==> src/rtl/pool_relu_unit_if.sv <==
`default_nettype none
// ============================================================================
//  Module      : pool_relu_unit_if
//  Description : Stream bundle for pool_relu_unit. Carries the packed 64-bit
//                partial-sum input stream, the packed 64-bit pooled output
//                stream and the end-of-plane pulse.
//                slave  : the pooling unit side.
//                master : the producer / consumer side.
//  Revision    : 1.0  initial release
// ============================================================================
interface pool_relu_unit_if;
  logic        in_valid;
  logic        in_ready;
  logic [63:0] in_data;
  logic        out_valid;
  logic        out_ready;
  logic [63:0] out_data;
  logic        plane_done;

  modport slave (
    input  in_valid,
    input  in_data,
    input  out_ready,
    output in_ready,
    output out_valid,
    output out_data,
    output plane_done
  );

  modport master (
    output in_valid,
    output in_data,
    output out_ready,
    input  in_ready,
    input  out_valid,
    input  out_data,
    input  plane_done
  );
endinterface
`default_nettype wire

==> src/rtl/pool_relu_unit.sv <==
`default_nettype none
// ============================================================================
//  Module      : pool_relu_unit
//  Description : Streaming 2x2 / stride-2 signed max-pool over packed words of
//                four 16-bit neurons. Even rows are reduced horizontally and
//                parked in a one-row line buffer; odd rows finish the vertical
//                max, pair up into a 64-bit pooled word and leave through a
//                single-entry output register.
//                Optional feature macro: POOL_RELU_EN clamps negative pooled
//                values to zero before they are loaded into out_data.
//  Revision    : 1.0  initial release
// ============================================================================
module pool_relu_unit #(
  parameter int ROW_WORDS = 4,  // 64-bit words per input row, even, >= 2
  parameter int ROWS      = 8   // rows per plane, even, >= 2
) (
  input  wire logic        clk,
  input  wire logic        rst,
  pool_relu_unit_if.slave  bus
);

  localparam int COL_W = (ROW_WORDS > 1) ? $clog2(ROW_WORDS) : 1;
  localparam int ROW_W = (ROWS > 1) ? $clog2(ROWS) : 1;
  localparam logic [COL_W-1:0] C_LAST_COL = COL_W'(ROW_WORDS - 1);
  localparam logic [ROW_W-1:0] C_LAST_ROW = ROW_W'(ROWS - 1);

  // Row parity of the word currently being accepted.
  typedef enum logic [0:0] {
    S_EVEN = 1'b0,
    S_ODD  = 1'b1
  } state_t;

  state_t            state_q, state_d;
  logic [COL_W-1:0]  col_q, col_d;
  logic [ROW_W-1:0]  row_q, row_d;
  logic [31:0]       stash_q, stash_d;
  logic [63:0]       out_data_q, out_data_d;
  logic              out_valid_q, out_valid_d;
  logic              out_last_q, out_last_d;     // held word closes the plane
  logic              plane_done_q, plane_done_d;

  // Line buffer of horizontally pooled even-row pairs {h0,h1}; not reset.
  logic [31:0]       lb_q [ROW_WORDS];
  logic              lb_we;
  logic [31:0]       lb_wdata;
  logic [31:0]       lb_rdata;

  logic              in_ready;
  logic              in_acc;
  logic              out_acc;
  logic              last_col;
  logic              last_row;

  logic signed [15:0] n0, n1, n2, n3;
  logic signed [15:0] h0, h1;
  logic signed [15:0] lb_h0, lb_h1;
  logic signed [15:0] q0, q1;
  logic [63:0]        pooled_word;
  logic [63:0]        pooled_out;

  function automatic logic signed [15:0] smax(input logic signed [15:0] a,
                                              input logic signed [15:0] b);
    return (a >= b) ? a : b;
  endfunction

  // Handshake: a full output register blocks all input unless it drains now.
  assign in_ready = !out_valid_q || bus.out_ready;
  assign in_acc   = bus.in_valid && in_ready;
  assign out_acc  = out_valid_q && bus.out_ready;
  assign last_col = (col_q == C_LAST_COL);
  assign last_row = (row_q == C_LAST_ROW);

  // Neuron unpack, n0 is the leftmost column.
  assign n0 = bus.in_data[63:48];
  assign n1 = bus.in_data[47:32];
  assign n2 = bus.in_data[31:16];
  assign n3 = bus.in_data[15:0];

  // Horizontal reduction of adjacent columns.
  assign h0 = smax(n0, n1);
  assign h1 = smax(n2, n3);

  // Vertical reduction against the even row parked at the same column.
  assign lb_rdata = lb_q[col_q];
  assign lb_h0    = lb_rdata[31:16];
  assign lb_h1    = lb_rdata[15:0];
  assign q0       = smax(h0, lb_h0);
  assign q1       = smax(h1, lb_h1);

  // Left pooled pair comes from the stash, right pair from this word.
  assign pooled_word = {stash_q, q0, q1};

  // Per-lane output shaping; pooled values are selected inputs, so no widening.
  for (genvar g = 0; g < 4; g++) begin : g_lane
    logic signed [15:0] lane;
    assign lane = pooled_word[63-16*g -: 16];
`ifdef POOL_RELU_EN
    assign pooled_out[63-16*g -: 16] = lane[15] ? 16'h0000 : lane;
`else
    assign pooled_out[63-16*g -: 16] = lane;
`endif
  end : g_lane

  // Next-state: counters, row-parity FSM, line buffer write, stash and output.
  always_comb begin
    state_d      = state_q;
    col_d        = col_q;
    row_d        = row_q;
    stash_d      = stash_q;
    out_data_d   = out_data_q;
    out_valid_d  = out_valid_q;
    out_last_d   = out_last_q;
    lb_we        = 1'b0;
    lb_wdata     = {h0, h1};
    plane_done_d = out_acc && out_last_q;

    if (out_acc) begin
      out_valid_d = 1'b0;
    end

    if (in_acc) begin
      col_d = last_col ? '0 : col_q + COL_W'(1);
      if (last_col) begin
        row_d   = last_row ? '0 : row_q + ROW_W'(1);
        state_d = (state_q == S_EVEN) ? S_ODD : S_EVEN;
      end

      case (state_q)
        S_EVEN: begin
          lb_we = 1'b1;
        end
        S_ODD: begin
          if (!col_q[0]) begin
            stash_d = {q0, q1};
          end else begin
            // A reload in the same cycle as a drain keeps out_valid high.
            out_data_d  = pooled_out;
            out_valid_d = 1'b1;
            out_last_d  = last_row && last_col;
          end
        end
        default: begin
          state_d = S_EVEN;
        end
      endcase
    end
  end

  // Control and datapath registers with synchronous reset.
  always_ff @(posedge clk) begin
    if (rst) begin
      state_q      <= S_EVEN;
      col_q        <= '0;
      row_q        <= '0;
      stash_q      <= '0;
      out_data_q   <= '0;
      out_valid_q  <= 1'b0;
      out_last_q   <= 1'b0;
      plane_done_q <= 1'b0;
    end else begin
      state_q      <= state_d;
      col_q        <= col_d;
      row_q        <= row_d;
      stash_q      <= stash_d;
      out_data_q   <= out_data_d;
      out_valid_q  <= out_valid_d;
      out_last_q   <= out_last_d;
      plane_done_q <= plane_done_d;
    end
  end

  // Line buffer storage; contents are always rewritten by an even row first.
  always_ff @(posedge clk) begin
    if (lb_we) begin
      lb_q[col_q] <= lb_wdata;
    end
  end

  assign bus.in_ready   = in_ready;
  assign bus.out_valid  = out_valid_q;
  assign bus.out_data   = out_data_q;
  assign bus.plane_done = plane_done_q;

endmodule
`default_nettype wire

==> src/flat_wrapper.sv <==
// flat-port wrapper written by rule: the top's interface ports become plain ports
module pool_relu_unit_flat 
#(
  parameter int ROW_WORDS = 4,                                           
  parameter int ROWS      = 8                                
)
  (clk, rst, bus_in_valid, bus_in_data, bus_out_ready, bus_in_ready, bus_out_valid, bus_out_data, bus_plane_done);
  pool_relu_unit_if bus_i ();
  input  wire logic clk;
  input  wire logic rst;
  input wire logic [$bits(bus_i.in_valid)-1:0] bus_in_valid;
  input wire logic [$bits(bus_i.in_data)-1:0] bus_in_data;
  input wire logic [$bits(bus_i.out_ready)-1:0] bus_out_ready;
  output wire logic [$bits(bus_i.in_ready)-1:0] bus_in_ready;
  output wire logic [$bits(bus_i.out_valid)-1:0] bus_out_valid;
  output wire logic [$bits(bus_i.out_data)-1:0] bus_out_data;
  output wire logic [$bits(bus_i.plane_done)-1:0] bus_plane_done;
  assign bus_i.in_valid = bus_in_valid;
  assign bus_i.in_data = bus_in_data;
  assign bus_i.out_ready = bus_out_ready;
  assign bus_in_ready = bus_i.in_ready;
  assign bus_out_valid = bus_i.out_valid;
  assign bus_out_data = bus_i.out_data;
  assign bus_plane_done = bus_i.plane_done;
  pool_relu_unit #(.ROW_WORDS(ROW_WORDS), .ROWS(ROWS)) u_core (.clk(clk), .rst(rst), .bus(bus_i));
endmodule
==> config.mk <==
export PLATFORM = ihp-sg13g2
export DESIGN_NAME = pool_relu_unit_flat
export DESIGN_NICKNAME = d
export VERILOG_FILES = /design/src/rtl/pool_relu_unit_if.sv /design/src/rtl/pool_relu_unit.sv /design/src/flat_wrapper.sv
export SDC_FILE = /design/constraint.sdc
export NUM_CORES = 1
export LEC_CHECK = 0
export BUFFER_PORTS_ARGS = -buffer_cell sg13g2_buf_2
export CAP_MARGIN = 25
export CORE_UTILIZATION = 55
export CTS_BUF_LIST = sg13g2_buf_4 sg13g2_buf_8 sg13g2_buf_16
export DETAILED_ROUTE_END_ITERATION = 8
export PLACE_DENSITY = 0.86
export SLEW_MARGIN = 30
export SYNTH_ARGS = -nofsm -noshare
export SYNTH_HDL_FRONTEND = slang
export SYNTH_SLANG_ARGS = --single-unit
export TNS_END_PERCENT = 100
==> constraint.sdc <==
create_clock -name clk -period 2.8 [get_ports clk]
set_input_delay 0.14 -clock clk [delete_from_list [all_inputs] [get_ports clk]]
set_output_delay 0.14 -clock clk [all_outputs]
set_load 0.005 [all_outputs]
==> impl_metrics.json, run 1 <==
{
  "status": "completed",
  "post-route-drc-count": 0,
  "hpwlAfterDp_um": 40800,
  "vias": 12700,
  "wire_per_inst_um": 26.2,
  "hold_viol": 0,
  "diodes": 0,
  "criticalPathCategory": "register to register",
  "hold_class": "primary input to register",
  "viasPerCell": 6.30,
  "core_um2": 44200,
  "cts.sinks": 235,
  "insertion_delay_ps": 290,
  "cts_buffers": 39,
  "grtUsageTotal": 0.113,
  "slew_viol_final": 0,
  "taps": 0,
  "cp-end-kind": "register",
  "areaGrowthSynthToFinish_pct": 17.6,
  "leakagePower_nw": 1110,
  "max_freq_mhz": 392,
  "grt_first_pass_wirelength_um": 83800,
  "syn_avg_cell_area_um2": 15.7,
  "cts.clk_slew.worst_paths_ps": 30,
  "die_y_um": 248,
  "relSlewSlack": 0.782,
  "crit_path_end": "u_core.bus.out_data[1]",
  "final_cell_count_no_fill": 2022,
  "synth_seq_cells": 235,
  "r2r-end": "u_core.bus.out_data[1]",
  "startpoint_type": "register",
  "dp_cells": 1979,
  "dieArea_um2": 61500,
  "drt_wl_total_um": 53000,
  "dr.pass1.iters": 5,
  "grt_max_degree": 9,
  "fillers": 2116,
  "drtIter0Drc": 912,
  "rows": 55,
  "htreeDepth": 3,
  "syn-instance-count": 1584,
  "clock_path_buffers": 3,
  "grt_pass1_vias": 12400,
  "powerDensity_nw_per_um2": 355,
  "yosys_warnings": 1,
  "io_buffers": 134,
  "drive_gt1_frac": 0.110,
  "synth_seq_area_share": 0.462,
  "nets": 2089,
  "skew_ps": 7.36,
  "reg2reg_slack_ps": 250,
  "final_cell_mix": "dfrbpq_1 (235), tiehi (235), nand2_1 (227), o21ai_1 (163), buf_1 (157)",
  "routabilityCongestion": 0.492,
  "cts_setup_buffers": 0,
  "root_buffer": "buf_8",
  "start_util": 0.564,
  "drv_fanout": 0,
  "synth_top_flop_cell": "dfrbpq_1",
  "cp.required_ps": 2970,
  "critPathMaxFanout": 8,
  "rsz0062_at_grt": "no",
  "setup_violations": 0,
  "antenna_left": 0,
  "worst_hold_slack_ps": 137,
  "design.portCount": 135,
  "synth_cell_types": 37,
  "fin_setup_tns_ps": 0,
  "die_w_um": 248,
  "r2r_cells": 11,
  "overflow": 0,
  "antenna_found_initial": 0,
  "max_slew.worst_pin.slew_ps": 547,
  "syn_area_um2": 24900,
  "finalPower_mw": 10.4,
  "layout_min_cycle_time_ps": 2550,
  "min_period_over_period": 0.912,
  "cts_tree": "done",
  "maxCapViolCount": 0,
  "ir_drop_v": 0.00455,
  "critPathArrivalTime_ps": 2730
}
==> how the worst min path moves through the flow <==
stage / startpoint / end / slack (ps) / cells after the start
2_1_floorplan: bus_out_ready / u_core.bus.plane_done / 240 / 1
3_3_place_gp: u_core.lb_q[0][20] / u_core.lb_q[0][20] / 270 / 2
3_5_place_dp: u_core.lb_q[2][14] / u_core.lb_q[2][14] / 280 / 2
4_1_cts: bus_in_valid / u_core.col_q[0] / 120 / 4
5_1_grt: bus_in_valid / u_core.col_q[0] / 120 / 4
6_report: bus_in_valid / u_core.col_q[0] / 140 / 4
==> flip-flops by register name, summed over array words and instances (netlist names), named ones only <==
signal                 count
u_core.lb_q              128
u_core.bus.out_data       64
u_core.stash_q            32
u_core.row_q               3
u_core.col_q               2
u_core.bus.out_valid       1
u_core.bus.plane_done      1
u_core.out_last_q          1
u_core.state_q             1
==> cell families after synthesis <==
kind of cell / after synthesis / share of synthesized area
simple gates: 664 / 0.219
compound gates: 378 / 0.153
flops: 235 / 0.462
buf+inv: 206 / 0.0740
mux: 77 / 0.0793
xor+xnor: 23 / 0.0134
other cells: 1 / 0.000291
==> synth_stat cells, drive strengths merged, types with 9 or more instances <==
cell type | number | share of area
xor2 | 10 | 0.0058
nor3 | 41 | 0.015
a22oi | 46 | 0.020
mux4 | 29 | 0.044
a221oi | 18 | 0.010
dfrbpq | 235 | 0.46
nand2b | 57 | 0.021
mux2 | 48 | 0.035
o21ai | 163 | 0.059
nand2 | 227 | 0.066
nor4 | 9 | 0.0052
a21oi | 143 | 0.059
inv | 68 | 0.015
buf | 138 | 0.059
nor2 | 147 | 0.043
nand3 | 133 | 0.048
nor2b | 19 | 0.0072
xnor2 | 13 | 0.0076
and2 | 15 | 0.0055
==> critical path: stages, from the launching register on <==
cell      delay, ps
dfrbpq_1        340
buf_1           290
buf_1           260
mux2_1          220
o21ai_1         240
inv_1           110
a221oi_1        150
or4_1           130
and4_1          300
buf_1           230
o21ai_1         120
nand3_1          50
==> repair_timing <==
item | in CTS | in global routing
hold buffers | 1 | 0
resized for setup | 0 | 0
hold endpoints to repair | 1 | 0
==> power breakdown <==
part           switching (mW)  total (mW)  internal (mW)
combinational            1.11        1.80          0.687
sequential              0.231        5.67           5.44
clock                   0.989        2.93           1.94
total                    2.33        10.4           8.07
==> per-layer routing <==
layer,GRT usage,routed length [um]
Metal2,0.289,27100
Metal4,0.00367,3300
Metal3,0.171,22600
Metal5,0,62
==> final cells by class <==
cell class	instances	area, um2	share of cell area
inverters	68	372	0.0127
tie cells	235	1710	0.0582
flip-flops and latches	235	11500	0.393
repair buffers	300	2460	0.0838
multi-input cells	1142	11600	0.394
clock buffers	42	1710	0.0583
==> stage by stage <==
stage / worst slack [ps] / cell area [um2] / util
after global placement: 209 / 27600 / 0.624
after global routing: 81.2 / 29300 / 0.663
final: 246 / 29300 / 0.663
after floorplan: 825 / 26600 / -
after CTS: 283 / 29300 / 0.663
after detailed placement: 142 / 27600 / 0.624
(Power assumes the default switching activity.)
==> inputs of run 2 (changes only) <==
--- a/config.mk
+++ b/config.mk
@@ -7,6 +7,7 @@
 export LEC_CHECK = 0
 export BUFFER_PORTS_ARGS = -buffer_cell sg13g2_buf_2
 export CAP_MARGIN = 25
+export CORE_MARGIN = 22
 export CORE_UTILIZATION = 55
 export CTS_BUF_LIST = sg13g2_buf_4 sg13g2_buf_8 sg13g2_buf_16
 export DETAILED_ROUTE_END_ITERATION = 8
==> constraint.sdc (replaced) <==
create_clock -name clk -period 2.4 [get_ports clk]
set_input_delay 0.12 -clock clk [delete_from_list [all_inputs] [get_ports clk]]
set_output_delay 0.12 -clock clk [all_outputs]
set_load 0.005 [all_outputs]
==> run 2 against run 1 <==
  * Cell count increased by 1.3%
  * Non-clock buffer count increased by 26
  * Maximum frequency increased by 13%
==> impl_metrics.json, run 2 (same netlist as run 1, synthesis figures left out) <==
{
  "hpwlAfterDp_um": 42000,
  "io_buffers": 134,
  "overflow": 0,
  "rows": 56,
  "worst_hold_slack_ps": 31.2,
  "cts.sinks": 235,
  "final_cell_mix": "tiehi (235), dfrbpq_1 (234), nand2_1 (227), buf_1 (169), o21ai_1 (163)",
  "dieArea_um2": 66000,
  "cp.required_ps": 2560,
  "regMostFlops": "u_core.lb_q",
  "cts_setup_buffers": 0,
  "final_cell_count_no_fill": 2048,
  "drive_gt1_frac": 0.117,
  "highest_layer": "Metal5",
  "clock_path_buffers": 3,
  "areaGrowthSynthToFinish_pct": 18.8,
  "cts_buffers": 39,
  "crit_path_max_incr_delay_ps": 260,
  "drv_fanout": 0,
  "path_cells": "buf_4, buf_4, buf_1, mux4_1, nor2b_1, a21oi_1, nor4_1, nand3_1, nand4_1, buf_4, buf_2, mux2_1, a21oi_2",
  "startpoint_type": "register",
  "hold_viol": 0,
  "dr_wl_metal3_um": 21800,
  "maxCapViolCount": 0,
  "hold_class": "primary input to register",
  "relSlewSlack": 0.819,
  "setup_violations": 0,
  "cts.clk_slew.worst_paths_ps": 30,
  "largest_reg_flops": 128,
  "rsz0062_at_grt": "no",
  "root_buffer": "buf_8",
  "taps": 0,
  "antenna_left": 0,
  "status": "completed",
  "grt_first_pass_wirelength_um": 82600,
  "critPathMaxFanout": 8,
  "grt_max_degree": 9,
  "htreeDepth": 3,
  "dr.pass1.iters": 5,
  "ir_drop_v": 0.0155,
  "drtIter0Drc": 913,
  "grtUsageTotal": 0.105,
  "routabilityCongestion": 0.499,
  "layout_min_cycle_time_ps": 2270,
  "start_util": 0.554,
  "timing.critical_path.mode_cell": "buf_4",
  "metal4WireLength_um": 3210,
  "metal2Wirelength_um": 27900,
  "viasPerCell": 6.20,
  "dp_cells": 2006,
  "cp_num_buf_inv": 5,
  "grt_pass1_vias": 12400,
  "antenna_found_initial": 0,
  "core_um2": 45000,
  "cts_tree": "done",
  "post-route-drc-count": 0,
  "insertion_delay_ps": 290,
  "nets": 2115,
  "criticalPathCategory": "register to register",
  "vias": 12700,
  "die_y_um": 257,
  "layout.cells.most_common": "tiehi",
  "drt_wl_total_um": 53000,
  "fin_setup_tns_ps": 0,
  "max_slew.worst_pin.slew_ps": 454,
  "diodes": 0,
  "critPathArrivalTime_ps": 2420,
  "critPathTopFamily": "buffers and inverters",
  "cp-end-kind": "register",
  "slowest_stage": "mux4_1",
  "max_freq_mhz": 441,
  "slew_viol_final": 0,
  "design.portCount": 135,
  "leakagePower_nw": 1150,
  "powerDensity_nw_per_um2": 410,
  "min_period_over_period": 0.944,
  "die_w_um": 257,
  "wire_per_inst_um": 25.9,
  "skew_ps": 7.13
}
run 2: cell count changes in the layout (fill, tap and decap cells not counted), sizes merged:
cell	previous run	this run
buf	341	368
dlygate4sd3	1	0
run 2: where the power goes:
| part | switching (mW) | internal [mW] |
|---|---|---|
| Sequential | 0.271 | 6.34 |
| Clock | 1.14 | 2.27 |
| Combinational | 1.29 | 0.836 |
| Total | 2.70 | 9.45 |
run 2: per-layer routing:
layer | track usage | vias up
Metal5 | 0 | -
Metal2 | 0.276 | 5741
Metal3 | 0.154 | 573
Metal4 | 0.00286 | 19
Metal1 | - | 6370
run 2: worst reg2reg max path, delay by kind of cell (launching register included):
kind,cells,stage delay (ps)
AO/OA/AOI/OAI,2,130
buffers and inverters,5,800
AND/OR/NAND/NOR,4,550
flip-flops,1,200
multiplexers,2,470
run 2: metrics by stage:
stage,instance area [um2],setup slack [ps],power (mW),util
finish,29600,134,12.1,0.658
global route,29600,17.2,12.5,0.658
CTS,29600,30.0,12.1,0.658
detailed placement,27900,40.1,8.69,0.620
global placement,27900,95.2,8.56,0.620
floorplan,26600,445,8.17,-
run 2: final timing paths:
path                                   to  slack [ps]  cells after the start               start
setup / recovery  u_core.bus.out_data[25]         130                     13            register
hold / removal      u_core.bus.plane_done          30                      2       bus_out_ready
setup reg to reg  u_core.bus.out_data[25]         130                     13            register
hold reg to reg        u_core.lb_q[0][14]         280                      2  u_core.lb_q[0][14]
run 2: layout make-up:
type                            instances  area [um2]
Clock buffer                           42        1710
Fill cell                            2126       15400
Inverter                               68         372
Multi-Input combinational cell       1142       11600
Sequential cell                       235       11500
Tie cell                              235        1710
Timing Repair Buffer                  326        2750
run 2: timing repair:
| item | 4_1_cts | 5_1_grt |
|---|---|---|
| endpoints found under the setup margin | 0 | 54 |
| gates resized for setup | 0 | 5 |
| hold buffers | 0 | 0 |
==> inputs of run 3 (changes only) <==
==> constraint.sdc (replaced) <==
create_clock -name clk -period 2.1 [get_ports clk]
set_input_delay 0.105 -clock clk [delete_from_list [all_inputs] [get_ports clk]]
set_output_delay 0.105 -clock clk [all_outputs]
set_load 0.005 [all_outputs]
==> run 3 against run 2 <==
  * The flow now finishes with violations (setup timing)
  * Design area up 3.8%
  * Clock power rose by 15%
  * Worst hold slack better by 94 ps
  * Die area did not move
  * Largest power group unchanged
  * Highest routed layer unchanged
==> impl_metrics.json, run 3 (same netlist as run 1, synthesis figures left out) <==
{
  "critPathMaxFanout": 8,
  "grt_first_pass_wirelength_um": 86000,
  "io_buffers": 134,
  "antenna_left": 0,
  "fillers": 2013,
  "root_buffer": "buf_8",
  "ir_drop_v": 0.00974,
  "setup_violations": 25,
  "diodes": 0,
  "regMostFlops": "u_core.lb_q",
  "grtUsageTotal": 0.109,
  "overflow": 0,
  "dieArea_um2": 66000,
  "crit_path_max_incr_delay_ps": 280,
  "cts_buffers": 39,
  "leakagePower_nw": 1120,
  "critPathArrivalTime_ps": 2290,
  "rsz0062_at_grt": "yes",
  "dr.pass1.iters": 5,
  "min_period_over_period": 1.02,
  "hpwlAfterDp_um": 43200,
  "drt_wl_total_um": 56000,
  "slowest_stage": "mux4_1",
  "die_w_um": 257,
  "rows": 56,
  "critPathTopFamily": "compound AO/OA/AOI/OAI gates",
  "start_util": 0.554,
  "max_slew.worst_pin.slew_ps": 370,
  "finalCoreUtilization": 0.683,
  "failed_checks": "setup timing",
  "taps": 0,
  "post-route-drc-count": 0,
  "grt_pass1_vias": 12700,
  "dr_wl_metal3_um": 22600,
  "areaGrowthSynthToFinish_pct": 23.2,
  "htreeDepth": 3,
  "finalPower_mw": 14.3,
  "drive_gt1_frac": 0.134,
  "clock_path_buffers": 3,
  "powerDensity_nw_per_um2": 465,
  "cp.required_ps": 2260,
  "drtIter0Drc": 928,
  "routabilityCongestion": 0.511,
  "hold_class": "primary input to register",
  "largest_reg_flops": 128,
  "metal4WireLength_um": 3970,
  "die_y_um": 257,
  "layout_min_cycle_time_ps": 2140,
  "insertion_delay_ps": 290,
  "cts.sinks": 235,
  "max_freq_mhz": 468,
  "cts_tree": "done",
  "setup_slack_ps": -36.1,
  "path_cells": "buf_8, buf_16, mux4_1, nand3_1, a21oi_2, o21ai_1, nand2_1, a221oi_1, o21ai_1, nand3_1, nand4_1, buf_4, buf_16, mux2_1, a21oi_2",
  "dpl_worst_slack_ps": -294,
  "skew_ps": 5.92,
  "hold_viol": 0,
  "core_um2": 45000,
  "cp_num_buf_inv": 4,
  "grt_max_degree": 9,
  "drv_fanout": 0,
  "wire_per_inst_um": 26.3,
  "final_cell_count_no_fill": 2128,
  "dp_cells": 2066,
  "antenna_found_initial": 0,
  "final_cell_mix": "tiehi (235), dfrbpq_1 (234), nand2_1 (226), buf_1 (213), o21ai_1 (163)",
  "fin_setup_tns_ps": -330,
  "cp-end-kind": "register",
  "vias": 13300,
  "metal2Wirelength_um": 29400,
  "criticalPathCategory": "register to register",
  "viasPerCell": 6.26,
  "slew_viol_final": 0,
  "design.portCount": 135,
  "startpoint_type": "register",
  "layout.cells.most_common": "tiehi",
  "maxCapViolCount": 0,
  "nets": 2195,
  "cts.clk_slew.worst_paths_ps": 30,
  "relSlewSlack": 0.853,
  "status": "finished with violations"
}
==> run 3: cell count changes in the layout (fill, tap and decap cells not counted), sizes merged <==
| cell | before | now |
|---|---|---|
| dlygate4sd3 | 0 | 1 |
| buf | 368 | 447 |
==> run 3: through the flow <==
stage	area, um2	hold slack [ps]
2_1_floorplan	26600	204
3_3_place_gp	28500	271
3_5_place_dp	28500	277
4_1_cts	30400	120
5_1_grt	30700	137
6_report	30700	125
==> run 3: final cells by class <==
type | count | area [um2] | area share
Multi-Input combinational cell | 1142 | 11600 | 0.378
Sequential cell | 235 | 11500 | 0.375
Timing Repair Buffer | 406 | 3800 | 0.124
Clock buffer | 42 | 1710 | 0.0556
Tie cell | 235 | 1710 | 0.0555
Inverter | 68 | 376 | 0.0122
==> run 3: repair_timing <==
action                                  4_1_cts  5_1_grt
hold endpoints to repair                      1        0
gates resized for setup                      11       25
endpoints found under the setup margin       58       58
hold buffers                                  1        0
pin swaps                                     6       38
setup buffers                                 3       16
==> run 3: tightest hold or removal path, stage by stage <==
cell and delay, ps:
buf_2 90, nor3_1 60, nand3_1 40, nand3_1 70
==> run 3: power breakdown <==
group	internal [mW]	switching [mW]	total, mW
logic	1.21	1.57	2.78
registers	7.25	0.323	7.57
clock network	2.59	1.33	3.92
total	11.1	3.22	14.3
==> run 3: layer usage <==
metal	track usage	share of wire
Metal4	0.00445	0.071
Metal2	0.290	0.52
Metal3	0.156	0.40
Metal5	0	0.0011
==> run 3: final timing paths <==
path,from,end,slack [ps],depth (start not counted)
max,register,u_core.bus.out_data[21],-40,15
max reg2reg,register,u_core.bus.out_data[21],-40,15
min,rst,u_core.bus.out_data[4],120,4
min reg2reg,u_core.lb_q[1][25],u_core.lb_q[1][25],280,2
